==> config.mk <==
export PLATFORM = asap7
export DESIGN_NAME = uart_rx
export DESIGN_NICKNAME = d
export VERILOG_FILES = /design/src/rtl/uart_pkg.sv /design/src/rtl/uart_baud_tick.sv /design/src/rtl/uart_rx.sv
export SDC_FILE = /design/constraint.sdc
export NUM_CORES = 1
export LEC_CHECK = 0
export BUFFER_PORTS_ARGS = -buffer_cell BUFx2_ASAP7_75t_R
export CAP_MARGIN = 20
export CORE_UTILIZATION = 53
export CORNER = TC
export CTS_CLUSTER_DIAMETER = 15
export DETAILED_ROUTE_END_ITERATION = 6
export PLACE_DENSITY_LB_ADDON = 0.3
export SLEW_MARGIN = 15
export SYNTH_ARGS = -nofsm -noshare
export SYNTH_HDL_FRONTEND = slang
export SYNTH_SLANG_ARGS = --single-unit
==> constraint.sdc <==
# times in ps, capacitances in fF
create_clock -name clk -period 280 [get_ports clk]
set_clock_uncertainty 5 [all_clocks]
set_input_delay 28 -clock clk [delete_from_list [all_inputs] [get_ports clk]]
set_output_delay 28 -clock clk [all_outputs]
set_load 10 [all_outputs]
==> src/rtl/uart_pkg.sv <==
// Shared UART definitions: receiver FSM states and frame geometry.
package uart_pkg;

    localparam int unsigned DATA_BITS = 8;

    typedef enum logic [1:0] {
        IDLE  = 2'd0,
        START = 2'd1,
        DATA  = 2'd2,
        STOP  = 2'd3
    } rx_state_t;

endpackage

==> src/rtl/uart_baud_tick.sv <==
// Free-running oversample tick generator, one tick every DIV clocks.
module uart_baud_tick #(
    parameter int unsigned CLK_FREQ   = 50_000_000,
    parameter int unsigned BAUD       = 115200,
    parameter int unsigned OVERSAMPLE = 16
) (
    input  logic clk,
    input  logic rst_n,
    output logic tick
);

    localparam int unsigned RAW_DIV = CLK_FREQ / (BAUD * OVERSAMPLE);
    localparam int unsigned DIV     = (RAW_DIV > 1) ? RAW_DIV : 1;
    localparam int unsigned CNT_W   = (DIV > 1) ? $clog2(DIV) : 1;
    localparam logic [CNT_W-1:0] CNT_LAST = CNT_W'(DIV - 1);

    logic [CNT_W-1:0] cnt;

    always_ff @(posedge clk or negedge rst_n) begin
        if (!rst_n) begin
            cnt  <= '0;
            tick <= 1'b0;
        end else begin
            cnt  <= (cnt == CNT_LAST) ? '0 : cnt + 1'b1;
            tick <= (cnt == CNT_LAST);
        end
    end

endmodule

==> src/rtl/uart_rx.sv <==
// 8N1 UART receiver with oversampled mid-bit sampling and a one-deep output holding register.
module uart_rx
    import uart_pkg::*;
#(
    parameter int unsigned CLK_FREQ   = 50_000_000,
    parameter int unsigned BAUD       = 115200,
    parameter int unsigned OVERSAMPLE = 16
) (
    input  logic                 clk,
    input  logic                 rst_n,
    input  logic                 rx_datastream,
    input  logic                 rx_data_ready,
    output logic                 rx_data_valid,
    output logic [DATA_BITS-1:0] rx_data,
    output logic                 framing_error,
    output logic                 overrun_error
);

    localparam int unsigned SC_W = $clog2(OVERSAMPLE);
    localparam int unsigned BC_W = $clog2(DATA_BITS);
    localparam logic [SC_W-1:0] MID_START   = SC_W'(OVERSAMPLE / 2 - 1);
    localparam logic [SC_W-1:0] LAST_SAMPLE = SC_W'(OVERSAMPLE - 1);
    localparam logic [BC_W-1:0] LAST_BIT    = BC_W'(DATA_BITS - 1);

    rx_state_t            state;
    logic                 tick;
    logic                 rx_meta;
    logic                 rx_sync;
    logic                 rx_prev;
    logic [SC_W-1:0]      sample_cnt;
    logic [BC_W-1:0]      bit_cnt;
    logic [DATA_BITS-1:0] shift;
    logic                 stop_sample;

    uart_baud_tick #(
        .CLK_FREQ  (CLK_FREQ),
        .BAUD      (BAUD),
        .OVERSAMPLE(OVERSAMPLE)
    ) u_baud_tick (
        .clk  (clk),
        .rst_n(rst_n),
        .tick (tick)
    );

    assign stop_sample = (state == STOP) && tick && (sample_cnt == LAST_SAMPLE);

    always_ff @(posedge clk or negedge rst_n) begin
        if (!rst_n) begin
            rx_meta       <= 1'b1;
            rx_sync       <= 1'b1;
            rx_prev       <= 1'b1;
            state         <= IDLE;
            sample_cnt    <= '0;
            bit_cnt       <= '0;
            shift         <= '0;
            rx_data       <= '0;
            rx_data_valid <= 1'b0;
            framing_error <= 1'b0;
            overrun_error <= 1'b0;
        end else begin
            rx_meta       <= rx_datastream;
            rx_sync       <= rx_meta;
            rx_prev       <= rx_sync;
            framing_error <= 1'b0;
            overrun_error <= 1'b0;

            // Holding register: a same-cycle handshake frees the slot for a new byte.
            if (rx_data_valid && rx_data_ready) begin
                rx_data_valid <= 1'b0;
            end
            if (stop_sample && rx_sync) begin
                if (!rx_data_valid || rx_data_ready) begin
                    rx_data       <= shift;
                    rx_data_valid <= 1'b1;
                end else begin
                    overrun_error <= 1'b1;
                end
            end

            case (state)
                IDLE: begin
                    if (rx_prev && !rx_sync) begin
                        state      <= START;
                        sample_cnt <= '0;
                    end
                end
                START: begin
                    if (tick) begin
                        if (sample_cnt == MID_START) begin
                            sample_cnt <= '0;
                            bit_cnt    <= '0;
                            state      <= rx_sync ? IDLE : DATA;
                        end else begin
                            sample_cnt <= sample_cnt + 1'b1;
                        end
                    end
                end
                DATA: begin
                    if (tick) begin
                        if (sample_cnt == LAST_SAMPLE) begin
                            sample_cnt <= '0;
                            shift      <= {rx_sync, shift[DATA_BITS-1:1]};
                            if (bit_cnt == LAST_BIT) begin
                                bit_cnt <= '0;
                                state   <= STOP;
                            end else begin
                                bit_cnt <= bit_cnt + 1'b1;
                            end
                        end else begin
                            sample_cnt <= sample_cnt + 1'b1;
                        end
                    end
                end
                STOP: begin
                    if (tick) begin
                        if (sample_cnt == LAST_SAMPLE) begin
                            sample_cnt <= '0;
                            state      <= IDLE;
                            if (!rx_sync) begin
                                framing_error <= 1'b1;
                            end
                        end else begin
                            sample_cnt <= sample_cnt + 1'b1;
                        end
                    end
                end
                default: state <= IDLE;
            endcase
        end
    end

endmodule

**After elaboration in Yosys (flattened, before gate mapping)**

Index checks and enable logic that the tools add are counted.

- Register bits after elaboration: 37
- Output and inout bits: 11
- Logic and storage cells: 80

- $add $sub $neg: 3
- Eq/ne operators: 16
- Mux-type cells: 32
- Reduce and logical (&&, ||, !) cells: 16

Operators by type and width:

| kind | count |
|---|---|
| two-way mux 4 bit | 5 |
| two-way mux 2 bit | 9 |
| two-way mux 3 bit | 5 |
| one-hot mux 4 bit (3 select lines) | 1 |
| != test 2 x 1 -> 1 bit (second input constant) | 5 |
| two-way mux 1 bit | 9 |
| != test 2 bit (second input constant) | 4 |
| one-hot mux 2 bit (4 select lines) | 1 |
| AND reduction 8 bit | 1 |
| one-hot mux 3 bit (2 select lines) | 1 |
| AND reduction 3 bit | 2 |
| adder 5 x 1 -> 5 bit (second input constant) | 1 |
| equality test 5 bit (second input constant) | 1 |
| logical AND 1 bit | 5 |
| two-way mux 5 bit | 1 |
| AND reduction 5 bit | 1 |
| adder 4 x 1 -> 4 bit (second input constant) | 1 |
| equality test 2 bit (second input constant) | 2 |
| equality test 4 x 3 -> 1 bit (second input constant) | 1 |
| equality test 4 bit (second input constant) | 1 |
| adder 3 x 1 -> 3 bit (second input constant) | 1 |
| equality test 3 bit (second input constant) | 1 |
| equality test 2 x 1 -> 1 bit (second input constant) | 1 |
| zero test 1 bit | 2 |
| 5 further kinds | 5 |

**Depth between registers and ports, before layout**

Gate-level depths: netlist of the first run.

- Depth after elaboration: 5
- Depth in mapped cells: 7
- Gate-level depth less buffers: 5

**Modules after synthesis**

From an unflattened synthesis of the first run, not the netlist that was laid out.

- Cells, all modules: 168
- Area, all modules: 25.544 sq um

Modules (own cells, without submodules):

| module | times used | cells an instance | area an instance (sq um) |
|---|---|---|---|
| uart_rx | 1 | 137 | 21.024 |
| uart_baud_tick | 1 | 31 | 4.520 |

**Worst setup path after synthesis of the first run**

OpenSTA, ideal clock, no wires.

- Path kind: register to register
- Start: register sample_cnt[0]
- End: register rx_data[0]
- Setup time: 20.0 ps
- Arrival: 271.3 ps
- Slack: -16.3 ps
- Stages on the path, launching flop included: 7
- Buffers on the path: 2
- Period minus slack after synthesis: 296.3 ps
- Cells stage by stage: DFFASRHQNx1 -> BUFx6f -> OR4x2 -> OR3x2 -> AOI21x1 -> BUFx6f -> OA21x2

- Word-level cells in the longest chain between the ends: 4

RTL lines:

| what | line | source |
|---|---|---|
| start: declaration | uart_rx.sv:30 | `logic [SC_W-1:0] sample_cnt;` |
| start signal: assignment | uart_rx.sv:94 | `sample_cnt <= sample_cnt + 1'b1;` |
| start signal: assignment | uart_rx.sv:110 | `sample_cnt <= sample_cnt + 1'b1;` |
| start signal: assignment | uart_rx.sv:123 | `sample_cnt <= sample_cnt + 1'b1;` |
| equality test 4 bit | uart_rx.sv:45 | `assign stop_sample = (state == STOP) && tick && (sample_cnt == LAST_SAMPLE);` |
| logical AND 1 bit | uart_rx.sv:45 |  |
| logical AND 1 bit | uart_rx.sv:71 | `if (stop_sample && rx_sync) begin` |
| AND reduction 2 bit (no line) | n/a |  |
| end signal: assignment | uart_rx.sv:73 | `rx_data <= shift;` |
| end: declaration | uart_rx.sv:14 | `output logic [DATA_BITS-1:0] rx_data,` |

No other way between the ends.
A chain may end at the register's enable or synchronous reset.

**Final worst setup path of the first run**

- Start: register sample_cnt[2]
- End: register bit_cnt[1]

- Word-level cells in the longest chain between the ends: 3
- Elaborated cells between the ends (all ways): 5
- Classes of those cells: 4 x eq/ne; 1 x reduce/logical

RTL lines:

| what | line | source |
|---|---|---|
| equality test 4 x 3 -> 1 bit / equality test 4 bit (equally long branches) | uart_rx.sv:89, uart_rx.sv:100 |  |
| != test 2 bit (no line) | n/a |  |
| AND reduction 5 bit (no line) * | n/a |  |
| end signal: assignment | uart_rx.sv:107 | `bit_cnt <= bit_cnt + 1'b1;` |
| end: declaration | uart_rx.sv:31 | `logic [BC_W-1:0] bit_cnt;` |

Every way passes the cells marked *; elsewhere a longest branch is shown, timed or not.

==> impl_metrics.yaml, run 1 <==
outcome:
  status: "completed"
clocking:
  clk_path_buf_depth: 2
  numCtsBuffers: 5
  cts_resized: 0
  cts.sinks: 37
  cts_max_level: 2
  clkTransAtPathRegs_ps: 31
  insertion_delay_ps: 51
  clockRootBuffer: "BUFx2"
  postCtsSetupRepairBufs: 0
  cts_tree: "built"
logic_synthesis:
  yosysSeqAreaShare: 0.555
  synth_top_flop_cell: "DFFASRHQNx1"
  async_flop_share: 1.00
  postSynthCellCount: 160
  synth_most_common_cell: "DFFASRHQNx1"
  synth.area.top_cells: "DFFASRHQNx1 (56%), AOI21x1 (6.9%), OA21x2 (5.3%)"
  synth-seq-cells: 37
  synth_area_sq_um: 25.3
  yosys_warnings: 1
  netlist_top_cells_count: "DFFASRHQNx1 (37), INVx1 (25), AOI21x1 (15)"
  synth.distinct_cells: 27
  synth_largest_area_cell: "DFFASRHQNx1"
  yosysTopAreaCellShare: 0.555
  synth_area_per_cell_sq_um: 0.158
drt:
  drc: 0
  wl_m3_microns: 218
  vias: 1618
  wl_m4_microns: 28
  wire_per_inst_microns: 1.41
  m2_length_microns: 136
  ant_nets: 0
  dr.pass1.iters: 2
  routed_via_density: 5.80
  initialDrtViolationCount: 33
  routed_wl_microns: 394
min_path:
  hp-class: "in -> reg"
  hold_start: "rx_data_ready"
sta:
  fin_crit_ps: 270
  rsz0062_at_grt: "no"
  post-route-period-util: 0.966
  fin_hold_ws_ps: 6.51
  slew_viol_final: 0
  setup_violations: 0
  worst_pin_slew_ps: 75.1
  timing.slew.headroom: 0.765
  max_freq_ghz: 3.70
  finalHoldViolCount: 0
critical_path:
  startpoint_type: "register"
  critical_path_class: "reg -> reg"
  cp_max_fo: 4
  cp-end-kind: "register"
  reg2reg_from: "sample_cnt[2]$_DFFE_PN0P_"
  worstSetupStartpoint: "sample_cnt[2]$_DFFE_PN0P_"
  cp.arrival_ps: 301
  cp.required_ps: 310
global_routing:
  grt_usage: 0.0676
  overflow: 0
  grt_pass1_wl_microns: 678
  grt_pass1_vias: 1626
  grt_max_degree: 18
die:
  num_rows: 25
  die-area_sq_um: 79.3
  io_pins: 15
  die_h_microns: 8.90
  initial_utilization: 0.546
  fp.coreArea_sq_um: 46.3
  die_w_microns: 8.90
placed_design:
  gp_congestion: 0.525
  dp_hpwl_microns: 308
  port_buffers: 14
layout:
  area_growth_pct: 22.1
  diodes: 0
  fin_nets: 233
  drive_gt1_frac: 0.301
pwr:
  vdd_drop_max_mv: 2.74
  power_density_nw_per_um2: 8550
  power.total_mw: 0.264
  leakagePower_nw: 23.3
run:
  cap_violations: 0
[layout by cell type, fill, tap and decap left out]
master and n:
DFFASRHQNx1 37, TIEHIx1 37, BUFx2 29, INVx1 25, AOI21x1 15, OA21x2 13, OR3x1 12, NAND2x1 12
BUFx3 8, AND2x2 7, NOR2x1 6, XNOR2x2 4, OAI21x1 4, AO21x1 3, AND3x1 2, OR4x1 2
AND4x1 1, OAI22x1 1, OR4x2 1, OR3x2 1, NOR3x1 1, AO221x2 1, OR2x4 1, OR2x2 1
AO33x2 1, AOI211x1 1, AOI22x1 1, BUFx8 1, BUFx6f 1
[repair_timing]
action | CTS | global route
hold buffers | 8 | 1
setup endpoints to repair | 0 | 0
hold endpoints to repair | 23 | 1
[critical path, cell delays in order (launching register included)]
cell	delay (ps)
DFFASRHQNx1	67
BUFx3	27
OR3x1	34
OR2x2	32
AOI211x1	32
XNOR2x2	35
OA21x2	21
[metrics by stage]
step | util | setup TNS, ps | instances | instance area (sq um) | worst slack, ps
2_1_floorplan | - | -92.8 | 196 | 26.8 | -11.6
3_3_place_gp | 0.639 | 0 | 263 | 29.6 | 22.4
3_5_place_dp | 0.639 | 0 | 263 | 29.6 | 16.6
4_1_cts | 0.665 | 0 | 278 | 30.8 | 9.76
5_1_grt | 0.666 | 0 | 279 | 30.9 | 3.13
6_report | 0.666 | 0 | 279 | 30.9 | 9.56
[worst paths after layout]
check                                             to  slack [ps]  cells after the start
setup / recovery              bit_cnt[1]$_DFFE_PN0P_          10                      6
hold / removal               overrun_error$_DFF_PN0_           7                      4
setup reg to reg              bit_cnt[1]$_DFFE_PN0P_          10                      6
hold reg to reg                    rx_sync$_DFF_PN1_          41                      1
max in group asynchronous  sample_cnt[1]$_DFFE_PN0P_         189                      5
min in group asynchronous          rx_sync$_DFF_PN1_          13                      4
[where the power goes]
part / switching, mW / total (mW) / internal [mW]
clock: 0.0465 / 0.0802 / 0.0336
sequential: 0.00655 / 0.123 / 0.116
combinational: 0.0372 / 0.0609 / 0.0236
[registers in the layout (all words and copies together), names as in the netlist]
signal / flops
rx_data: 8
shift: 8
u_baud_tick.cnt: 5
sample_cnt: 4
bit_cnt: 3
state: 2
framing_error: 1
overrun_error: 1
rx_data_valid: 1
rx_meta: 1
rx_prev: 1
rx_sync: 1
u_baud_tick.tick: 1
[cell type report]
type	count	area [sq um]
Clock buffer	7	0.612
Fill cell	236	15.4
Inverter	25	1.09
Multi-Input combinational cell	91	9.52
Sequential cell	37	14.0
Tap cell	50	1.46
Tie cell	37	1.62
Timing Repair Buffer	32	2.52
[cell families after synthesis]
kind of cell,after synthesis,share of synthesized area
AND/OR/NAND/NOR,47,0.170
buffers and inverters,31,0.0664
other,1,0.00173
AO/OA/AOI/OAI,40,0.181
flip-flops,37,0.555
XOR/XNOR,4,0.0254
[per-layer routing]
| layer | vias to the layer above | GRT usage | share of wire |
|---|---|---|---|
| M7 | - | 0 | 0 |
| M6 | 0 | 0 | 0 |
| M5 | 0 | 0.0220 | 0.028 |
| M4 | 12 | 0.0247 | 0.071 |
| M3 | 53 | 0.150 | 0.55 |
| M2 | 934 | 0.131 | 0.35 |
| M1 | 619 | - | - |
Note: power is estimated with default switching activity, not from simulation.
==> inputs of run 2 (changes only) <==
Settings changed: ABC_AREA from default to 1, CORE_UTILIZATION 53 to 54, TNS_END_PERCENT from default to 30.
==> run 2 against run 1 <==
Effect of this change:
- sequential power grew 9.8%
- synthesized area increased by 10%
- core utilization down 0.74 points
- synthesized cell count grew 18%
- critical path depth increased by 1
- critical endpoint is now state[0]$_DFFE_PN0P_
==> impl_metrics.yaml, run 2 <==
outcome:
  status: "completed"
logic_synthesis:
  synth.distinct_cells: 25
  synth-seq-cells: 37
  synth_area_per_cell_sq_um: 0.147
  yosysTopAreaCellShare: 0.504
  yosys_warnings: 1
  synth_area_sq_um: 27.8
  synth_most_common_cell: "DFFASRHQNx1"
  async_flop_share: 1.00
  synth_top_flop_cell: "DFFASRHQNx1"
  synth.area.top_cells: "DFFASRHQNx1 (50%), OAI21x1 (12%), INVx1 (5.7%)"
  yosysSeqAreaShare: 0.504
  netlist_top_cells_count: "DFFASRHQNx1 (37), INVx1 (36), OAI21x1 (29)"
  synth_largest_area_cell: "DFFASRHQNx1"
  postSynthCellCount: 189
critical_path:
  critical_path_class: "reg -> reg"
  cp.arrival_ps: 299
  cp_max_fo: 6
  startpoint_type: "register"
  cp.required_ps: 312
  cp-end-kind: "register"
die:
  io_pins: 15
  die-area_sq_um: 84.3
  num_rows: 26
  die_h_microns: 9.18
  initial_utilization: 0.557
  fp.coreArea_sq_um: 50.0
  die_w_microns: 9.18
sta:
  finalHoldViolCount: 0
  timing.slew.headroom: 0.499
  setup_tns_ps: 0
  max_freq_ghz: 3.74
  rsz0062_at_grt: "no"
  slew_viol_final: 0
  post-route-period-util: 0.954
  fin_crit_ps: 267
  setup_violations: 0
  worst_pin_slew_ps: 160
layout:
  area_growth_pct: 18.4
  fin_nets: 255
  diodes: 0
  reg_top3: "rx_data (8), shift (8), u_baud_tick.cnt (5)"
  final_cell_mix: "DFFASRHQNx1 (37), TIEHIx1 (37), INVx1 (36), OAI21x1 (29), BUFx2 (24)"
  drive_gt1_frac: 0.230
  utilization: 0.659
placed_design:
  gp_congestion: 0.530
  dp_hpwl_microns: 289
  port_buffers: 14
drt:
  wl_m3_microns: 176
  dr.pass1.iters: 3
  initialDrtViolationCount: 27
  wire_per_inst_microns: 1.25
  vias: 1675
  drc: 0
  ant_nets: 0
  m2_length_microns: 162
  routed_wl_microns: 380
  wl_m4_microns: 28
  routed_via_density: 5.51
clocking:
  clk_path_buf_depth: 2
  cts_max_level: 2
  cts.sinks: 37
  insertion_delay_ps: 53
  cts_resized: 0
  cts_tree: "built"
  numCtsBuffers: 5
  clkTransAtPathRegs_ps: 33
  clockRootBuffer: "BUFx2"
pwr:
  vdd_drop_max_mv: 3.30
  power_density_nw_per_um2: 10700
  leakagePower_nw: 23.0
global_routing:
  overflow: 0
  grt_usage: 0.0605
  grt_pass1_wl_microns: 655
  grt_max_degree: 38
  grt_pass1_vias: 1465
min_path:
  hp-class: "in -> reg"
run:
  cap_violations: 0
[run 2: through the flow]
step | worst slack, ps | std cells | power, mW | area (sq um) | hold slack, ps
4_1_cts | 14.6 | 304 | 0.354 | 33.0 | 7.38
6_report | 12.9 | 304 | 0.352 | 33.0 | 7.71
5_1_grt | 4.29 | 304 | 0.365 | 33.0 | 6.02
3_5_place_dp | 13.9 | 292 | 0.269 | 32.0 | 28.7
2_1_floorplan | 28.1 | 225 | 0.254 | 29.4 | -3.67
3_3_place_gp | 18.9 | 292 | 0.267 | 32.0 | 28.5
[run 2: critical path, stage by stage, from the launching register on]
cell and delay (ps):
DFFASRHQNx1 93, NAND2x1 41, INVx1 24, OAI21x1 17
NAND2x1 20, INVx1 23, AOI21x1 15, NOR2x1 14
[run 2: path summary, 6_finish.rpt]
path	startpoint	end	slack, ps	cells past startpoint
max in group asynchronous	rst_n	rx_meta$_DFF_PN1_	185	2
hold / removal	rx_data_ready	rx_data_valid$_DFF_PN0_	8	4
setup / recovery	state[1]$_DFFE_PN0P_	state[0]$_DFFE_PN0P_	13	7
setup reg to reg	state[1]$_DFFE_PN0P_	state[0]$_DFFE_PN0P_	13	7
min in group asynchronous	rst_n	bit_cnt[1]$_DFFE_PN0P_	10	2
hold reg to reg	rx_meta$_DFF_PN1_	rx_sync$_DFF_PN1_	41	1
[run 2: where the power goes]
| part | switching [mW] | internal (mW) |
|---|---|---|
| Combinational | 0.0859 | 0.0462 |
| Clock | 0.0502 | 0.0350 |
| Sequential | 0.0183 | 0.116 |
[run 2: routing by layer]
metal,global-route usage,part of all wire,up-vias
M5,0.0240,0.032,0
M2,0.147,0.43,922
M6,0,0,0
M7,0,0,-
M1,-,-,671
M3,0.105,0.46,68
M4,0.0230,0.074,14
[run 2: kinds of logic (layout without fill, tap and decap cells)]
family,after synthesis,after routing,share of synthesized area
other cells,1,37,0.00157
compound gates,47,47,0.187
simple gates,58,58,0.209
buf+inv,43,70,0.0806
flops,37,37,0.504
xor+xnor,3,3,0.0173
[run 2: repair_timing]
action                                 in CTS  in global routing
hold buffers                                4                  0
setup buffers                               0                  0
endpoints found under the hold margin      35                  0
[run 2: layout make-up]
class | count | area, sq um
timing repair buffer | 24 | 1.84
tap | 52 | 1.52
inverter | 38 | 1.76
clock inverter | 1 | 0.0729
tie | 37 | 1.62
fill | 261 | 17.1
sequential | 37 | 14.0
clock buffer | 7 | 0.612
multi-input combinational | 108 | 11.5
==> inputs of run 3 (changes only) <==
Settings changed: CORE_MARGIN from default to 3, SETUP_SLACK_MARGIN from default to 40.0.
==> run 3 against run 2 <==
Effect of this change:
- wire length up 21%
- cell count up 6.6%
- clock power rose by 3.3%
- combinational power up 48%
- register-to-register slack better by 25 ps
==> impl_metrics.yaml, run 3 (synthesized netlist as in run 2, its figures left out) <==
outcome:
  status: "completed"
global_routing:
  grt_max_degree: 30
  grt_pass1_vias: 1754
  grt_pass1_wl_microns: 786
  overflow: 0
  grt_usage: 0.0341
layout:
  utilization: 0.738
  drive_gt1_frac: 0.321
  multi_input_area_sq_um: 11.9
  area_growth_pct: 27.5
  fin_nets: 277
  final_cell_mix: "DFFASRHQNx1 (37), TIEHIx1 (37), INVx1 (34), OAI21x1 (29), BUFx2 (24)"
  diodes: 0
  reg_top3: "rx_data (8), shift (8), u_baud_tick.cnt (5)"
  regArea_sq_um: 14.0
  finalInstanceArea_sq_um: 35.5
  fill_cells: 254
sta:
  setup_tns_ps: 0
  fin_crit_ps: 242
  post-route-period-util: 0.865
  max_freq_ghz: 4.13
  finalHoldViolCount: 0
  worst_pin_slew_ps: 138
  timing.slew.headroom: 0.569
  slew_viol_final: 0
  rsz0062_at_grt: "yes"
  fin_hold_ws_ps: 3.02
  setup_violations: 0
pwr:
  p_comb_frac: 0.475
  power.total_mw: 0.412
  internal_power_mw: 0.234
  pwr-share-seq: 0.311
  leakagePower_nw: 27.4
  power_density_nw_per_um2: 11600
  netSwitchingFraction: 0.432
  vdd_drop_max_mv: 3.67
  p_sw_mw: 0.178
  power_frac_clock: 0.214
drt:
  highest_layer: "M5"
  wl_m4_microns: 36
  initialDrtViolationCount: 31
  m2_length_microns: 179
  wire_per_inst_microns: 1.42
  ant_nets: 0
  drc: 0
  vias: 1810
  routed_via_density: 5.59
  wl_m3_microns: 236
  dr.pass1.iters: 4
  routed_wl_microns: 460
die:
  die_h_microns: 13.2
  initial_utilization: 0.579
  die_w_microns: 13.2
  io_pins: 15
  fp.coreArea_sq_um: 48.1
  die-area_sq_um: 174
  num_rows: 25
min_path:
  hp-class: "in -> reg"
critical_path:
  startpoint_type: "register"
  cp.required_ps: 314
  cp.arrival_ps: 276
  cp_max_fo: 4
  critical_path_class: "reg -> reg"
  cp-end-kind: "register"
placed_design:
  place_area_sq_um: 32.2
  dp_hpwl_microns: 338
  port_buffers: 14
  gp_congestion: 0.538
clocking:
  cts_max_level: 2
  clkTransAtPathRegs_ps: 35
  clockRootBuffer: "BUFx2"
  numCtsBuffers: 5
  cts_tree: "built"
  insertion_delay_ps: 55
  cts.sinks: 37
  clk_path_buf_depth: 2
run:
  cap_violations: 0
[run 3: worst paths after layout]
check                                            endpoint  cells past startpoint                 start  slack (ps)
worst min-delay path              rx_data_valid$_DFF_PN0_                      4         rx_data_ready           3
worst min register to register          rx_sync$_DFF_PN1_                      1     rx_meta$_DFF_PN1_          41
min in group asynchronous       sample_cnt[0]$_DFFE_PN0P_                      3                 rst_n          12
worst max-delay path            sample_cnt[1]$_DFFE_PN0P_                      7  state[1]$_DFFE_PN0P_          38
max in group asynchronous            shift[2]$_DFFE_PN0P_                      4                 rst_n         178
worst max register to register  sample_cnt[1]$_DFFE_PN0P_                      7  state[1]$_DFFE_PN0P_          38
[run 3: per-stage QoR]
step,instances,setup slack [ps]
6_report,324,37.8
3_5_place_dp,293,17.3
5_1_grt,324,28.7
2_1_floorplan,225,28.1
4_1_cts,319,37.9
3_3_place_gp,293,19.4
[run 3: routing by layer]
layer  vias to the layer above  GRT usage
M1                         714          -
M2                         997     0.0699
M3                          87     0.0704
M4                          12     0.0145
M5                           0     0.0102
M6                           0          0
M7                           -          0
[run 3: power by group through the flow]
stage	sequential, mW	clock [mW]	combinational, mW
global placement	0.139	0	0.131
detailed placement	0.139	0	0.132
CTS	0.128	0.0893	0.180
floorplan	0.133	0	0.121
global route	0.129	0.0941	0.207
finish	0.128	0.0881	0.196
[run 3: cell type report]
| class | count | area share |
|---|---|---|
| sequential | 37 | 0.395 |
| tie | 37 | 0.0456 |
| clock buffer | 6 | 0.0152 |
| inverter | 38 | 0.0505 |
| clock inverter | 2 | 0.00452 |
| multi-input combinational | 108 | 0.335 |
| timing repair buffer | 46 | 0.113 |
| tap | 50 | 0.0411 |
[run 3: timing repair]
action,in CTS,in global routing
setup endpoints to repair,24,24
endpoints found under the hold margin,26,4
setup buffers,12,4
resized for setup,11,3
cloned,2,0
pin swaps,8,3
hold buffers,4,1
[run 3: critical path: stages (launching register included)]
cell and delay [ps]:
DFFASRHQNx1 77, BUFx3 32, NAND2x2 14, BUFx3 20, AND2x2 26, OAI21x1 15
NAND2x1 14, AND2x2 21
